`src/rtl/dmem_arb_pkg.sv`:
```
// Shared types and helpers for the dual-core data-memory arbiter.
package dmem_arb_pkg;

    localparam int unsigned XLEN   = 32;
    localparam int unsigned WORD_W = 30;

    typedef enum logic [1:0] {
        AMO_NONE = 2'b00,
        AMO_LR   = 2'b01,
        AMO_SC   = 2'b10,
        AMO_RSV  = 2'b11
    } amo_e;

    localparam logic [2:0] F3_B  = 3'b000;
    localparam logic [2:0] F3_H  = 3'b001;
    localparam logic [2:0] F3_W  = 3'b010;
    localparam logic [2:0] F3_BU = 3'b100;
    localparam logic [2:0] F3_HU = 3'b101;

    typedef enum logic [1:0] {
        RSP_LOAD  = 2'b00,
        RSP_STORE = 2'b01,
        RSP_SC    = 2'b10
    } rsp_kind_e;

    typedef struct packed {
        logic      valid;
        logic      owner;
        rsp_kind_e kind;
        logic      err;
        logic      sc_fail;
    } rsp_t;

    // LR/SC are always word accesses regardless of funct3.
    function automatic logic misaligned(input amo_e amo, input logic [2:0] f3,
                                        input logic [1:0] lsb);
        logic m;
        m = 1'b0;
        if (amo != AMO_NONE)
            m = (lsb != 2'b00);
        else if (f3 == F3_H || f3 == F3_HU)
            m = lsb[0];
        else if (f3 == F3_W)
            m = (lsb != 2'b00);
        return m;
    endfunction

endpackage

```
`src/rtl/dmem_reservation.sv`:
```
// Per-core LR.W reservation registers with write snooping from the other core.
module dmem_reservation
    import dmem_arb_pkg::*;
(
    input  logic              clk,
    input  logic              rst_n,
    input  logic [1:0]        set,
    input  logic [1:0]        clear_own,
    input  logic [WORD_W-1:0] word,
    input  logic              snoop_we,
    input  logic              snoop_id,
    output logic [1:0]        match
);

    logic [1:0]             valid_q;
    logic [1:0][WORD_W-1:0] word_q;

    always_ff @(posedge clk) begin
        if (!rst_n) begin
            valid_q <= '0;
            word_q  <= '0;
        end else begin
            for (int c = 0; c < 2; c++) begin
                if (set[c]) begin
                    valid_q[c] <= 1'b1;
                    word_q[c]  <= word;
                end else if (clear_own[c]) begin
                    valid_q[c] <= 1'b0;
                end else if (snoop_we && snoop_id != 1'(c) && word_q[c] == word) begin
                    valid_q[c] <= 1'b0;
                end
            end
        end
    end

    assign match[0] = valid_q[0] && (word_q[0] == word);
    assign match[1] = valid_q[1] && (word_q[1] == word);

endmodule

```
`src/rtl/dmem_arbiter.sv`:
```
// Round-robin two-core arbiter in front of data_mem with alignment/range checks
// and LR.W/SC.W support; responses return one cycle after the grant.
module dmem_arbiter
    import dmem_arb_pkg::*;
#(
    parameter int unsigned DMEM_BYTES = 4096
) (
    input  logic                 clk,
    input  logic                 rst_n,
    input  logic [1:0]           core_req,
    input  logic [1:0]           core_we,
    input  logic [1:0][1:0]      core_amo,
    input  logic [1:0][XLEN-1:0] core_addr,
    input  logic [1:0][XLEN-1:0] core_wdata,
    input  logic [1:0][2:0]      core_funct3,
    output logic [1:0]           core_gnt,
    output logic [1:0]           core_rsp_valid,
    output logic [1:0][XLEN-1:0] core_rsp_data,
    output logic [1:0]           core_rsp_err,
    output logic                 mem_read,
    output logic                 mem_write,
    output logic [XLEN-1:0]      mem_address,
    output logic [XLEN-1:0]      mem_wdata,
    output logic [2:0]           mem_funct3,
    input  logic [XLEN-1:0]      mem_rdata
);

    logic            last_gnt;
    logic            win;
    logic            grant_any;
    logic [1:0]      win_oh;
    amo_e            sel_amo;
    logic            sel_we;
    logic [XLEN-1:0] sel_addr;
    logic [2:0]      sel_f3;
    logic            err;
    logic            ok;
    logic            is_load;
    logic            is_store;
    logic            is_lr;
    logic            is_sc;
    logic [1:0]      resv_match;
    logic            sc_match;
    rsp_t            rsp_q;
    logic [XLEN-1:0] rsp_word;

    // Contention goes to the core that did not win last time.
    always_comb begin
        win = 1'b0;
        if (core_req == 2'b11)
            win = ~last_gnt;
        else if (core_req[1])
            win = 1'b1;
    end

    assign grant_any = rst_n && (core_req != 2'b00);
    assign win_oh    = win ? 2'b10 : 2'b01;
    assign core_gnt  = grant_any ? win_oh : 2'b00;

    assign sel_amo  = amo_e'(core_amo[win]);
    assign sel_we   = core_we[win];
    assign sel_addr = core_addr[win];
    assign sel_f3   = core_funct3[win];

    assign err = (sel_amo == AMO_RSV)
              || (sel_addr >= 32'(DMEM_BYTES))
              || misaligned(sel_amo, sel_f3, sel_addr[1:0]);

    assign is_lr    = (sel_amo == AMO_LR);
    assign is_sc    = (sel_amo == AMO_SC);
    assign is_store = (sel_amo == AMO_NONE) && sel_we;
    assign is_load  = ((sel_amo == AMO_NONE) && !sel_we) || is_lr;
    assign sc_match = resv_match[win];
    assign ok       = grant_any && !err;

    assign mem_read    = ok && is_load;
    assign mem_write   = ok && (is_store || (is_sc && sc_match));
    assign mem_address = sel_addr;
    assign mem_wdata   = core_wdata[win];
    assign mem_funct3  = (sel_amo == AMO_NONE) ? sel_f3 : F3_W;

    dmem_reservation u_resv (
        .clk       (clk),
        .rst_n     (rst_n),
        .set       ((ok && is_lr) ? win_oh : 2'b00),
        .clear_own ((ok && is_sc) ? win_oh : 2'b00),
        .word      (sel_addr[XLEN-1:2]),
        .snoop_we  (mem_write),
        .snoop_id  (win),
        .match     (resv_match)
    );

    always_ff @(posedge clk) begin
        if (!rst_n) begin
            rsp_q    <= '0;
            last_gnt <= 1'b1;
        end else begin
            rsp_q.valid <= grant_any;
            if (grant_any) begin
                rsp_q.owner   <= win;
                rsp_q.kind    <= is_sc ? RSP_SC : (is_store ? RSP_STORE : RSP_LOAD);
                rsp_q.err     <= err;
                rsp_q.sc_fail <= is_sc && !sc_match;
                last_gnt      <= win;
            end
        end
    end

    // Load data is passed straight through from data_mem's registered output.
    always_comb begin
        core_rsp_valid = '0;
        core_rsp_err   = '0;
        core_rsp_data  = '0;
        rsp_word       = '0;
        if (!rsp_q.err) begin
            case (rsp_q.kind)
                RSP_LOAD: rsp_word = mem_rdata;
                RSP_SC:   rsp_word = {31'b0, rsp_q.sc_fail};
                default:  rsp_word = '0;
            endcase
        end
        if (rsp_q.valid) begin
            core_rsp_valid[rsp_q.owner] = 1'b1;
            core_rsp_err[rsp_q.owner]   = rsp_q.err;
            core_rsp_data[rsp_q.owner]  = rsp_word;
        end
    end

endmodule

```
`config.mk`:
```
export PLATFORM = ihp-sg13g2
export DESIGN_NAME = dmem_arbiter
export DESIGN_NICKNAME = d
export VERILOG_FILES = /design/src/rtl/dmem_arb_pkg.sv /design/src/rtl/dmem_reservation.sv /design/src/rtl/dmem_arbiter.sv
export SDC_FILE = /design/constraint.sdc
export NUM_CORES = 1
export LEC_CHECK = 0
export BUFFER_PORTS_ARGS = -buffer_cell sg13g2_buf_2
export CORE_ASPECT_RATIO = 1.25
export CORE_MARGIN = 20
export CORE_UTILIZATION = 50
export CTS_CLUSTER_SIZE = 8
export DETAILED_ROUTE_END_ITERATION = 10
export PLACE_DENSITY = 0.82
export SLEW_MARGIN = 15
export SYNTH_ARGS = -nofsm -noshare
export SYNTH_HDL_FRONTEND = slang
export SYNTH_SLANG_ARGS = --single-unit
export TNS_END_PERCENT = 100
```
`constraint.sdc`:
```
create_clock -name clk -period 2.2 [get_ports clk]
set_input_delay 0.44 -clock clk [delete_from_list [all_inputs] [get_ports clk]]
set_output_delay 0.44 -clock clk [all_outputs]
set_load 0.01 [all_outputs]
```
After elaboration in Yosys (flattened, before gate mapping):

Index checks and enable logic that the tools add are counted.

* bits in registers: 69
* word-level logic and storage cells: 99
* bits of input ports: 176

* reductions and logical operators: 32
* bitwise gates (word level): 4
* magnitude comparators: 4
* equality and inequality tests: 10
* mux-type cells: 39

Operator list (number)
* $mux 32: 6
* $and 64x64->64: 1
* $mux 64: 1
* $pmux 32 s2: 1
* $eq 30x30->1: 2
* $demux 32 s1: 1
* $ge 32x13->1 const B: 1
* $mux 2: 9
* $logic_and 1x1->1: 17
* $mux 1: 17
* $mux 3: 3
* $eq 2x2->1 const B: 4
* $reduce_bool 2->1: 3
* $reduce_bool 3->1: 2
* $logic_or 1x1->1: 5
* $logic_not 2->1: 2
* $lt 1x2->1 const B: 2
* $eq 3x1->1 const B: 1
* $eq 3x2->1 const B: 1
* $eq 3x3->1 const B: 1
* $logic_not 1->1: 3
* $and 2x2->2: 1
* $eq 2x1->1 const B: 1
* $not 1->1: 2
* 2 further kinds: 2

Depth between registers and ports, before layout:

Gate-level depths: netlist (run 1).

* word-level depth: 17
* gate-level depth with buffers: 13
* depth with buffers taken out: 8

Cells and area by module:

Synthesis (run 1) repeated with hierarchy kept, for this count alone.

* cells, all modules: 546
* area, all modules: 9257.1 um2

By module, submodules not included
* dmem_reservation: times used 1, area an instance 6072.8 um2, cells an instance 290
* dmem_arbiter: times used 1, area an instance 3184.3 um2, cells an instance 256

Worst setup path after synthesis (run 1):

OpenSTA, ideal clock, no wires.

* path kind: input to output
* from: input port core_req[0]
* to: output port mem_write
* arrival time: 1.669 ns
* cell stages on the path: 11
* required time: 1.760 ns
* setup slack: 0.091 ns
* cell sequence: buf_8 -> nand2_2 -> buf_8 -> buf_8 -> a221oi_1 -> a22oi_1 -> nor4_2 -> nand4_1 -> nor4_1 -> o21ai_1 -> a21oi_1

* longest elaborated chain between the ends: 12
* elaborated cells between the ends (all ways): 39
* those cells by class: order compare (1); eq/ne (8); mux (14); reduce/logical (16)

RTL lines
* from (decl): line dmem_arbiter.sv:10 `input logic [1:0] core_req,`
* branches (longest 11 deep; another with $ge 32x13->1)
* $logic_and 1x1->1 (*): line dmem_arbiter.sv:77 `assign mem_write = ok && (is_store || (is_sc && sc_match));`
* to (decl): line dmem_arbiter.sv:21 `output logic mem_write,`

Mark *: on every way between the ends. The select of a mux whose other input is x is not followed.

Worst setup path in the final report (run 1):

Ends and elaborated chain as after synthesis.

==> results of run 1 <==
-- registers in the layout, summed over array words and instances, names as in the netlist --
name	cells
rsp_q	6
u_resv.valid_q	2
u_resv.word_q	60
last_gnt	1
-- timing repair --
action,in CTS,in global routing
gates resized for setup,19,12
hold buffers,0,0
setup endpoints to repair,24,24
setup buffers,16,6
pin swaps,20,12
-- power by group through the flow --
stage | clock (uW) | combinational [uW] | sequential, uW
6_report | 1570 | 811 | 1710
5_1_grt | 1640 | 866 | 1710
4_1_cts | 1590 | 785 | 1710
3_5_place_dp | 0 | 759 | 1720
3_3_place_gp | 0 | 746 | 1720
2_1_floorplan | 0 | 374 | 1720
-- metal layers --
layer	global-route usage	wire length, um	vias to the layer above
Metal5	0	60	-
Metal4	0.0251	4320	9
Metal3	0.229	18200	520
Metal2	0.369	18400	3710
Metal1	-	-	3957
-- worst max path at each step --
stage	from	slack, ns	end
2_1_floorplan	core_req[0]	0.09	mem_write
3_3_place_gp	core_req[0]	-0.14	mem_write
3_5_place_dp	core_req[0]	-0.20	mem_write
4_1_cts	last_gnt	-0.15	mem_write
5_1_grt	last_gnt	-0.27	mem_write
6_report	core_req[0]	-0.18	mem_write
-- through the flow --
| stage | setup slack, ns | instance area (um2) | setup TNS [ns] |
|---|---|---|---|
| after CTS | -0.147 | 16500 | -0.147 |
| after global routing | -0.272 | 16600 | -0.298 |
| after detailed placement | -0.200 | 15500 | -3.62 |
| final | -0.181 | 16600 | -0.181 |
| after global placement | -0.138 | 15500 | -2.24 |
| after floorplan | 0.0914 | 11700 | 0 |
-- cell type report --
| cell class | count | area, um2 |
|---|---|---|
| Clock buffer | 17 | 749 |
| Clock inverter | 11 | 59.9 |
| Fill cell | 1002 | 5060 |
| Inverter | 38 | 209 |
| Multi-Input combinational cell | 666 | 6970 |
| Sequential cell | 69 | 3380 |
| Tie cell | 69 | 501 |
| Timing Repair Buffer | 516 | 4760 |
-- synth_stat cells, types with 2 or more instances --
master | instances | area, um2
or2_1 | 7 | 63.5
nor2b_1 | 48 | 435
or3_1 | 2 | 25.4
buf_1 | 22 | 160
buf_2 | 11 | 99.8
a21o_1 | 7 | 88.9
a221oi_1 | 14 | 203
mux2_1 | 44 | 798
and4_1 | 4 | 58.1
buf_4 | 13 | 189
nor2_1 | 36 | 261
a22oi_1 | 19 | 206
xor2_1 | 15 | 218
xnor2_1 | 16 | 232
dfrbpq_1 | 69 | 3380
nand3_1 | 46 | 417
inv_1 | 37 | 201
buf_16 | 3 | 136
nand2_1 | 47 | 341
nand4_1 | 20 | 218
o21ai_1 | 49 | 445
nand3b_1 | 5 | 63.5
a21oi_2 | 2 | 29.0
a21oi_1 | 31 | 281
nor2_2 | 3 | 32.7
and2_1 | 103 | 934
nand2b_1 | 60 | 544
nor3_1 | 38 | 345
nor4_1 | 26 | 283
nor4_2 | 8 | 174
and3_1 | 7 | 88.9
or4_1 | 7 | 102
buf_8 | 4 | 94.3
-- cells by family after synthesis --
logic type / Yosys count
AOI/OAI and AO/OA: 122
and+or+nand+nor: 469
muxes: 44
other: 1
xor gates and xnor gates: 31
DFF: 69
buffers and inverters: 91
-- worst reg2reg max path: stages, from the launching register on --
cell,delay [ns]
dfrbpq_2,0.20
and2_2,0.17
buf_8,0.11
nor2_2,0.07
buf_2,0.10
buf_8,0.08
nor4_2,0.14
a22oi_1,0.13
or2_2,0.18
buf_1,0.10
nor4_2,0.13
buf_8,0.13
buf_1,0.13
nor2b_1,0.13
nor3_1,0.04
==> metrics.cfg, run 1 <==
[detailed_routing]
drt_first_pass_iters=5
antenna_left=0
routed_via_density=5.91
routed_wl_um=41000
avgRoutedWirePerCell_um=29.6
num_vias=8196
drt_iter0_drc=801
drc=0

[setup_path]
cp.arrival_ns=1.94
critPathMaxStageDelay_ns=0.21
crit_buf_inv=5
cpMaxStageDelayCell=and4_1
path_cells=buf_2 -> and2_2 -> buf_8 -> nor2_2 -> buf_2 -> buf_8 -> a21oi_1 -> nand4_1 -> nor4_2 -> and4_1 -> o21ai_1 -> a21oi_1 -> buf_2
rr_worst_depth=14
r2r-end=u_resv.word_q[35]
worstPathRequired_ns=1.76
critPathMaxFanout=8
end_kind=output port
worstSetupPathType=in2out
cpMostUsedCell=buf_2
crit_family=simple AND/OR/NAND/NOR gates
path_depth=13
cp-start-kind=input port
r2r-start=last_gnt
rrSetupSlack_ns=0.24

[worst_hold_path]
min_path_type=reg2reg
min-delay-start=u_resv.word_q[50]
worst_hold_path.endpoint=u_resv.word_q[50]
hold_path_depth=1

[global_route]
grt_max_degree=17
antenna_found_initial=0
grt_pass1_wl_um=59000
grt_pass1_vias=7808
grt_usage=0.150
grt_overflow=0

[floorplan]
die_h_um=207
core_area_um2=21700
rows=43
io_pins=315
dieArea_um2=36000
taps=0
start_util=0.516
chipWidth_um=174

[timing]
hold_ws_ns=0.293
finalCritPeriodShare=1.08
rsz0062_at_grt=true
fin_worst_skew_ns=0.0125
setup_slack_ns=-0.181
hold_violations=0
drv_slew=0
fanout_violations=1
period_minus_slack_ns=2.38
setup_viol_count_final=1
tightest_slew_ns=0.589
fmax_mhz=420
max_slew_margin=0.765

[yosys]
synth_ff_type=dfrbpq_1
synth_xor_area_frac=0.0402
seq_area_frac_synth=0.302
synthCells=827
synth.avg_cell_area_um2=13.5
yosys.area_share.simple=0.394
syn_area_um2=11200
synthMuxAreaShare=0.0714
synth_compound_area_frac=0.112
yosysWarnings=1
synth_comb_area_leader=simple AND/OR/NAND/NOR gates
synth_cell_types=37
ys_ff_latch=69

[place]
dp_cells=1336
gp_congestion=0.669
place_hpwl_um=34700
portBuffers=314

[power]
worst_ir_drop_vdd_mv=3.32
clock_power_share=0.383
power_frac_seq=0.418
p_sw_uw=892
power_uw=4090
internal-power_uw=3200
switching_share=0.218
p_per_area_nw_per_um2=246
p_leak_uw=0.440
power_frac_comb=0.198

[final_layout]
drive_gt1_frac=0.293
layout.cells.most_common=buf_2
fin_cells=1386
final_cell_mix=buf_2 (338), buf_1 (151), and2_1 (103)
fin_util=0.767
diodes=0
nets=1553
synthToLayoutAreaGrowth_pct=48.6

[status]
outcome=complete, but fails checks
violations=fanout limit, setup timing

[clocking]
clock_latency_ns=0.30
htreeDepth=4
cts_tree=built
cts_buffers=17
clk_pin_slew_ns=0.03
clock-sinks=69
cts_root_buf=buf_8
cts_buffer_depth=2

[flow_run]
maxCapViolCount=0

(Power assumes the default switching activity.)
==> run 2: changes to the inputs <==
- clock period: 2.2 -> 2.3 ns (I/O delays scaled with it)
==> run 2 against run 1 <==
The run still ends with fanout limit, setup timing unresolved. Via count down 1.5%. Critical path depth shrank 1. Non-clock buffer count down 37. Final area shrank 2.3%. Hold slack improved by 0.00080 ns. Setup slack gained 0.065 ns. Count of clock-buffer cells in the layout did not move. Sequential power decreased by 4%. Flip-flop and latch count unchanged. Sequential share of layout area rose by 0.48 points. Cell count fell by 2.7%. Highest routed layer unchanged.
==> metrics.cfg, run 2 (same netlist as run 1, synthesis figures left out) <==
[timing]
finalCritPeriodShare=1.05
fin_worst_skew_ns=0.00227  ; was 0.0125 ns
drv_slew=0  ; unchanged
period_minus_slack_ns=2.42
rsz0062_at_grt=true  ; unchanged
hold_violations=0  ; unchanged
setup_slack_ns=-0.116  ; was -0.181 ns
max_slew_margin=0.759  ; was 0.765
fanout_violations=1  ; unchanged
fmax_mhz=414
tightest_slew_ns=0.605  ; was 0.589 ns
setup_viol_count_final=8  ; was 1

[global_route]
grt_overflow=0  ; unchanged
grt_max_degree=17  ; unchanged
grt_pass1_vias=7607  ; was 7808
grt_usage=0.145  ; was 0.150
antenna_found_initial=0  ; unchanged
grt_pass1_wl_um=56900  ; was 59000 um

[detailed_routing]
drt_iter0_drc=720  ; was 801
drt_first_pass_iters=5  ; unchanged
routed_via_density=5.98  ; was 5.91
routed_wl_um=39800  ; was 41000 um
antenna_left=0  ; unchanged
avgRoutedWirePerCell_um=29.5  ; was 29.6 um
drc=0  ; unchanged
num_vias=8069  ; was 8196

[power]
p_per_area_nw_per_um2=239  ; was 246 nW/um2
p_leak_uw=0.453  ; was 0.440 uW
worst_ir_drop_vdd_mv=5.15  ; was 3.32 mV
power_uw=3880  ; was 4090 uW

[final_layout]
top_regs=u_resv.word_q x60, rsp_q x6, u_resv.valid_q x2  ; unchanged
layout.cells.most_common=buf_2  ; unchanged
largest_reg_flops=60  ; unchanged
nFillCells=1040  ; was 1002
top_register=u_resv.word_q  ; unchanged
seqCellArea_um2=3380  ; unchanged
diodes=0  ; unchanged
drive_gt1_frac=0.289  ; was 0.293
multiInputGateArea_um2=6930  ; was 6970 um2
synthToLayoutAreaGrowth_pct=45.2  ; was 48.6%
nets=1516  ; was 1553
final_cell_mix=buf_2 (333), buf_1 (125), and2_1 (103)  ; was buf_2 (338), buf_1 (151), and2_1 (103)
fin_cells=1349  ; was 1386

[floorplan]
rows=43  ; unchanged
io_pins=315  ; unchanged
chipWidth_um=174  ; unchanged
taps=0  ; unchanged
dieArea_um2=36000  ; unchanged
die_h_um=207  ; unchanged
start_util=0.516  ; unchanged
core_area_um2=21700  ; unchanged

[clocking]
cts_buffer_depth=2  ; unchanged
clock-sinks=69  ; unchanged
cts_tree=built  ; unchanged
htreeDepth=4  ; unchanged
cts_root_buf=buf_8  ; unchanged
clk_pin_slew_ns=0.03  ; about the same
clock_latency_ns=0.29  ; was 0.30 ns
cts_hold_repair.buffers=0  ; unchanged
cts_buffers=17  ; unchanged

[place]
dp_cells=1304  ; was 1336
dp_slack_ns=-0.139  ; was -0.200 ns
portBuffers=314  ; unchanged
gp_congestion=0.678  ; was 0.669
place_hpwl_um=33800  ; was 34700 um

[setup_path]
worstPathRequired_ns=1.84  ; was 1.76 ns
cp-start-kind=input port  ; unchanged
end_kind=output port  ; unchanged
critPathMaxFanout=7  ; was 8
cp.arrival_ns=1.96  ; was 1.94 ns
rr_worst_depth=21  ; was 14
worstSetupPathType=in2out  ; unchanged

[worst_hold_path]
hold_path_depth=1  ; unchanged
min_path_type=reg2reg  ; unchanged

[flow_run]
maxCapViolCount=0  ; unchanged

[status]
violations=fanout limit, setup timing  ; unchanged
outcome=complete, but fails checks  ; unchanged

==> run 2: cell types whose count changed in the layout (fill, tap and decap cells not counted), sizes merged <==
cell and change:
buf -37
==> run 2: path summary, 6_finish.rpt <==
check	start	endpoint	slack (ns)
worst max-delay path	core_req[0]	mem_write	-0.12
worst min-delay path	u_resv.word_q[17]	u_resv.word_q[17]	0.29
worst max register to register	last_gnt	u_resv.valid_q[0]	-0.04
worst min register to register	u_resv.word_q[17]	u_resv.word_q[17]	0.29
==> run 2: critical path: stages <==
cell	delay (ns)
buf_16	0.06
and2_2	0.14
buf_8	0.11
buf_16	0.08
o21ai_1	0.13
a21o_1	0.18
nand4_1	0.13
nor4_2	0.20
and4_1	0.19
o21ai_1	0.08
a21oi_1	0.07
buf_2	0.11
==> run 2: timing repair <==
| item | CTS | global route |
|---|---|---|
| gates resized for setup | 8 | 3 |
| pin swaps | 10 | 11 |
| setup endpoints to repair | 17 | 17 |
| setup buffers | 7 | 10 |
==> run 2: final cells by class <==
| cell class | count | share of cell area |
|---|---|---|
| flip-flops and latches | 69 | 0.208 |
| repair buffers | 479 | 0.272 |
| clock inverters | 11 | 0.00369 |
| tie cells | 69 | 0.0308 |
| inverters | 38 | 0.0128 |
| multi-input cells | 666 | 0.427 |
| clock buffers | 17 | 0.0461 |
==> run 2: power by group <==
group | internal (uW) | total [uW] | switching (uW)
registers | 1630 | 1640 | 4.25
clock network | 1050 | 1490 | 441
logic | 358 | 750 | 391
total | 3040 | 3880 | 836
==> run 2: layer usage <==
metal | track usage | up-vias | routed length (um)
Metal4 | 0.00720 | 12 | 3900
Metal5 | 0 | - | 100
Metal2 | 0.363 | 3641 | 17800
Metal3 | 0.226 | 534 | 18000
Metal1 | - | 3882 | -
==> run 2: stage by stage <==
step	hold slack [ns]	instance area, um2	utilization	TNS (ns)
after detailed placement	0.285	15200	0.701	-1.07
after CTS	0.295	16100	0.744	-0.0463
after global routing	0.314	16200	0.749	-0.783
after floorplan	0.264	11700	-	0
final	0.294	16200	0.749	-0.212
after global placement	0.283	15200	0.701	-0.0604
==> run 3: changes to the inputs <==
- BUFFER_PORTS_ARGS: -buffer_cell sg13g2_buf_2 -> -buffer_cell sg13g2_buf_4
==> run 3 against run 2 <==
The run still ends with fanout limit, setup timing unresolved. Maximum frequency is 0.34% lower. Hold slack better by 0.013 ns. Final area rose by 12%. Flip-flop and latch count unchanged. Register-to-register slack improved by 0.13 ns. Clock power about the same. Clock skew rose by 0.0012 ns. Total power grew 4.0%. Setup slack lost 0.0083 ns. Critical path type unchanged.
==> metrics.cfg, run 3 (same netlist as run 1, synthesis figures left out) <==
[floorplan]
rows=43  ; unchanged
core_area_um2=21700  ; unchanged
chipWidth_um=174  ; unchanged
io_pins=315  ; unchanged
start_util=0.516  ; unchanged
taps=0  ; unchanged
dieArea_um2=36000  ; unchanged
die_h_um=207  ; unchanged

[final_layout]
largest_reg_flops=60  ; unchanged
drive_gt1_frac=0.298  ; was 0.289
final_cell_mix=buf_4 (323), buf_1 (134), and2_1 (103)  ; was buf_2 (333), buf_1 (125), and2_1 (103)
diodes=0  ; unchanged
seqCellArea_um2=3380  ; unchanged
top_regs=u_resv.word_q x60, rsp_q x6, u_resv.valid_q x2  ; unchanged
top_register=u_resv.word_q  ; unchanged
synthToLayoutAreaGrowth_pct=62.6  ; was 45.2%
multiInputGateArea_um2=6970  ; was 6930 um2
layout.cells.most_common=buf_4  ; was buf_2
stdcell_area_um2=18200  ; was 16200 um2
nets=1536  ; was 1516
fin_cells=1369  ; was 1349
nFillCells=896  ; was 1040

[clocking]
cts_buffers=17  ; unchanged
htreeDepth=4  ; unchanged
cts_hold_repair.buffers=0  ; unchanged
cts_root_buf=buf_8  ; unchanged
cts_buffer_depth=2  ; unchanged
clock_latency_ns=0.30  ; was 0.29 ns
clk_pin_slew_ns=0.03  ; about the same
cts_tree=built  ; unchanged
clock-sinks=69  ; unchanged

[power]
p_per_area_nw_per_um2=222  ; was 239 nW/um2
worst_ir_drop_vdd_mv=6.96  ; was 5.15 mV
power_uw=4030  ; was 3880 uW
switching_share=0.214  ; was 0.216
p_leak_uw=0.386  ; was 0.453 uW
power_frac_comb=0.220  ; was 0.193
internal-power_uw=3170  ; was 3040 uW
p_sw_uw=864  ; was 836 uW
power_frac_seq=0.406  ; was 0.422
clock_power_share=0.374  ; was 0.385

[setup_path]
cp-start-kind=input port  ; unchanged
worstSetupPathType=in2out  ; unchanged
critPathMaxStageDelay_ns=0.18  ; was 0.20 ns
worstPathRequired_ns=1.84  ; about the same
cp.arrival_ns=1.96  ; about the same
path_cells=buf_4 -> and2_2 -> buf_2 -> nor2_2 -> buf_4 -> nor4_1 -> buf_1 -> and3_1 -> and4_1 -> o21ai_1 -> a21oi_1 -> buf_4  ; was buf_16 -> and2_2 -> buf_8 -> buf_16 -> o21ai_1 -> a21o_1 -> nand4_1 -> nor4_2 -> and4_1 -> o21ai_1 -> a21oi_1 -> buf_2
cpMaxStageDelayCell=nor4_1  ; was nor4_2
critPathMaxFanout=6  ; was 7
crit_buf_inv=5  ; was 4
rrSetupSlack_ns=0.09  ; was -0.04 ns
crit_family=simple AND/OR/NAND/NOR gates  ; unchanged
end_kind=output port  ; unchanged
cpMostUsedCell=buf_4

[flow_run]
maxCapViolCount=0  ; unchanged

[timing]
finalCritPeriodShare=1.05  ; about the same
max_slew_margin=0.797  ; was 0.759
setup_viol_count_final=1  ; was 8
hold_violations=0  ; unchanged
tightest_slew_ns=0.508  ; was 0.605 ns
fin_worst_skew_ns=0.00344  ; was 0.00227 ns
drv_slew=0  ; unchanged
rsz0062_at_grt=true  ; unchanged
setup_slack_ns=-0.124  ; was -0.116 ns
period_minus_slack_ns=2.42  ; about the same
fanout_violations=1  ; unchanged
fmax_mhz=413  ; was 414 MHz

[detailed_routing]
num_vias=8200  ; was 8069
antenna_left=0  ; unchanged
routed_via_density=5.99  ; was 5.98
avgRoutedWirePerCell_um=30.8  ; was 29.5 um
metal3_length_um=19200  ; was 18000 um
drt_iter0_drc=711  ; was 720
wl_metal4_um=4030  ; was 3900 um
routed_wl_um=42200  ; was 39800 um
top_layer=Metal5  ; unchanged
wl_metal2_um=19000  ; was 17800 um
drc=0  ; unchanged
drt_first_pass_iters=5  ; unchanged

[place]
place_area_um2=17000  ; was 15200 um2
dp_cells=1311  ; was 1304
place_hpwl_um=35700  ; was 33800 um
portBuffers=314  ; unchanged
gp_congestion=0.674  ; was 0.678

[status]
outcome=complete, but fails checks  ; unchanged
violations=fanout limit, setup timing  ; unchanged

[global_route]
grt_max_degree=17  ; unchanged
grt_pass1_wl_um=60400  ; was 56900 um
grt_usage=0.155  ; was 0.145
grt_overflow=0  ; unchanged
grt_pass1_vias=7748  ; was 7607
antenna_found_initial=0  ; unchanged

[worst_hold_path]
min_path_type=reg2reg  ; unchanged

-- run 3: worst paths after layout --
| check | depth (start not counted) | endpoint | start |
|---|---|---|---|
| max | 12 | mem_write | core_req[0] |
| min reg2reg | 1 | u_resv.word_q[17] | u_resv.word_q[17] |
| min | 1 | u_resv.word_q[17] | u_resv.word_q[17] |
| max reg2reg | 16 | u_resv.valid_q[1] | last_gnt |
-- run 3: layer usage --
metal   vias to the layer above  global-route usage
Metal3                      535               0.244
Metal5                        -                   0
Metal1                     3928                   -
Metal4                       11              0.0153
Metal2                     3726               0.381
-- run 3: power by group through the flow --
| stage | Combinational [uW] | Sequential [uW] | Clock [uW] |
|---|---|---|---|
| after detailed placement | 841 | 1650 | 0 |
| after global placement | 833 | 1650 | 0 |
| after global routing | 944 | 1640 | 1570 |
| final | 889 | 1640 | 1510 |
| after CTS | 859 | 1640 | 1520 |
| after floorplan | 357 | 1650 | 0 |
-- run 3: stage by stage --
stage / utilization / setup TNS, ns / setup WS [ns] / hold slack [ns]
floorplan: - / 0 / 0.151 / 0.264
global placement: 0.782 / -0.773 / -0.127 / 0.286
detailed placement: 0.782 / -1.83 / -0.181 / 0.291
CTS: 0.830 / -0.212 / -0.101 / 0.310
global route: 0.839 / -0.337 / -0.218 / 0.310
finish: 0.839 / -0.124 / -0.124 / 0.307
-- run 3: layout make-up --
class | count | area share
clock buffers | 17 | 0.0412
clock inverters | 11 | 0.00329
inverters | 38 | 0.0115
multi-input cells | 666 | 0.383
flip-flops and latches | 69 | 0.186
tie cells | 69 | 0.0275
repair buffers | 499 | 0.347
-- run 3: timing repair --
action,CTS,global route
setup endpoints to repair,23,26
endpoints found under the hold margin,0,0
gates resized for setup,15,25
pin swaps,17,29
setup buffers,21,16
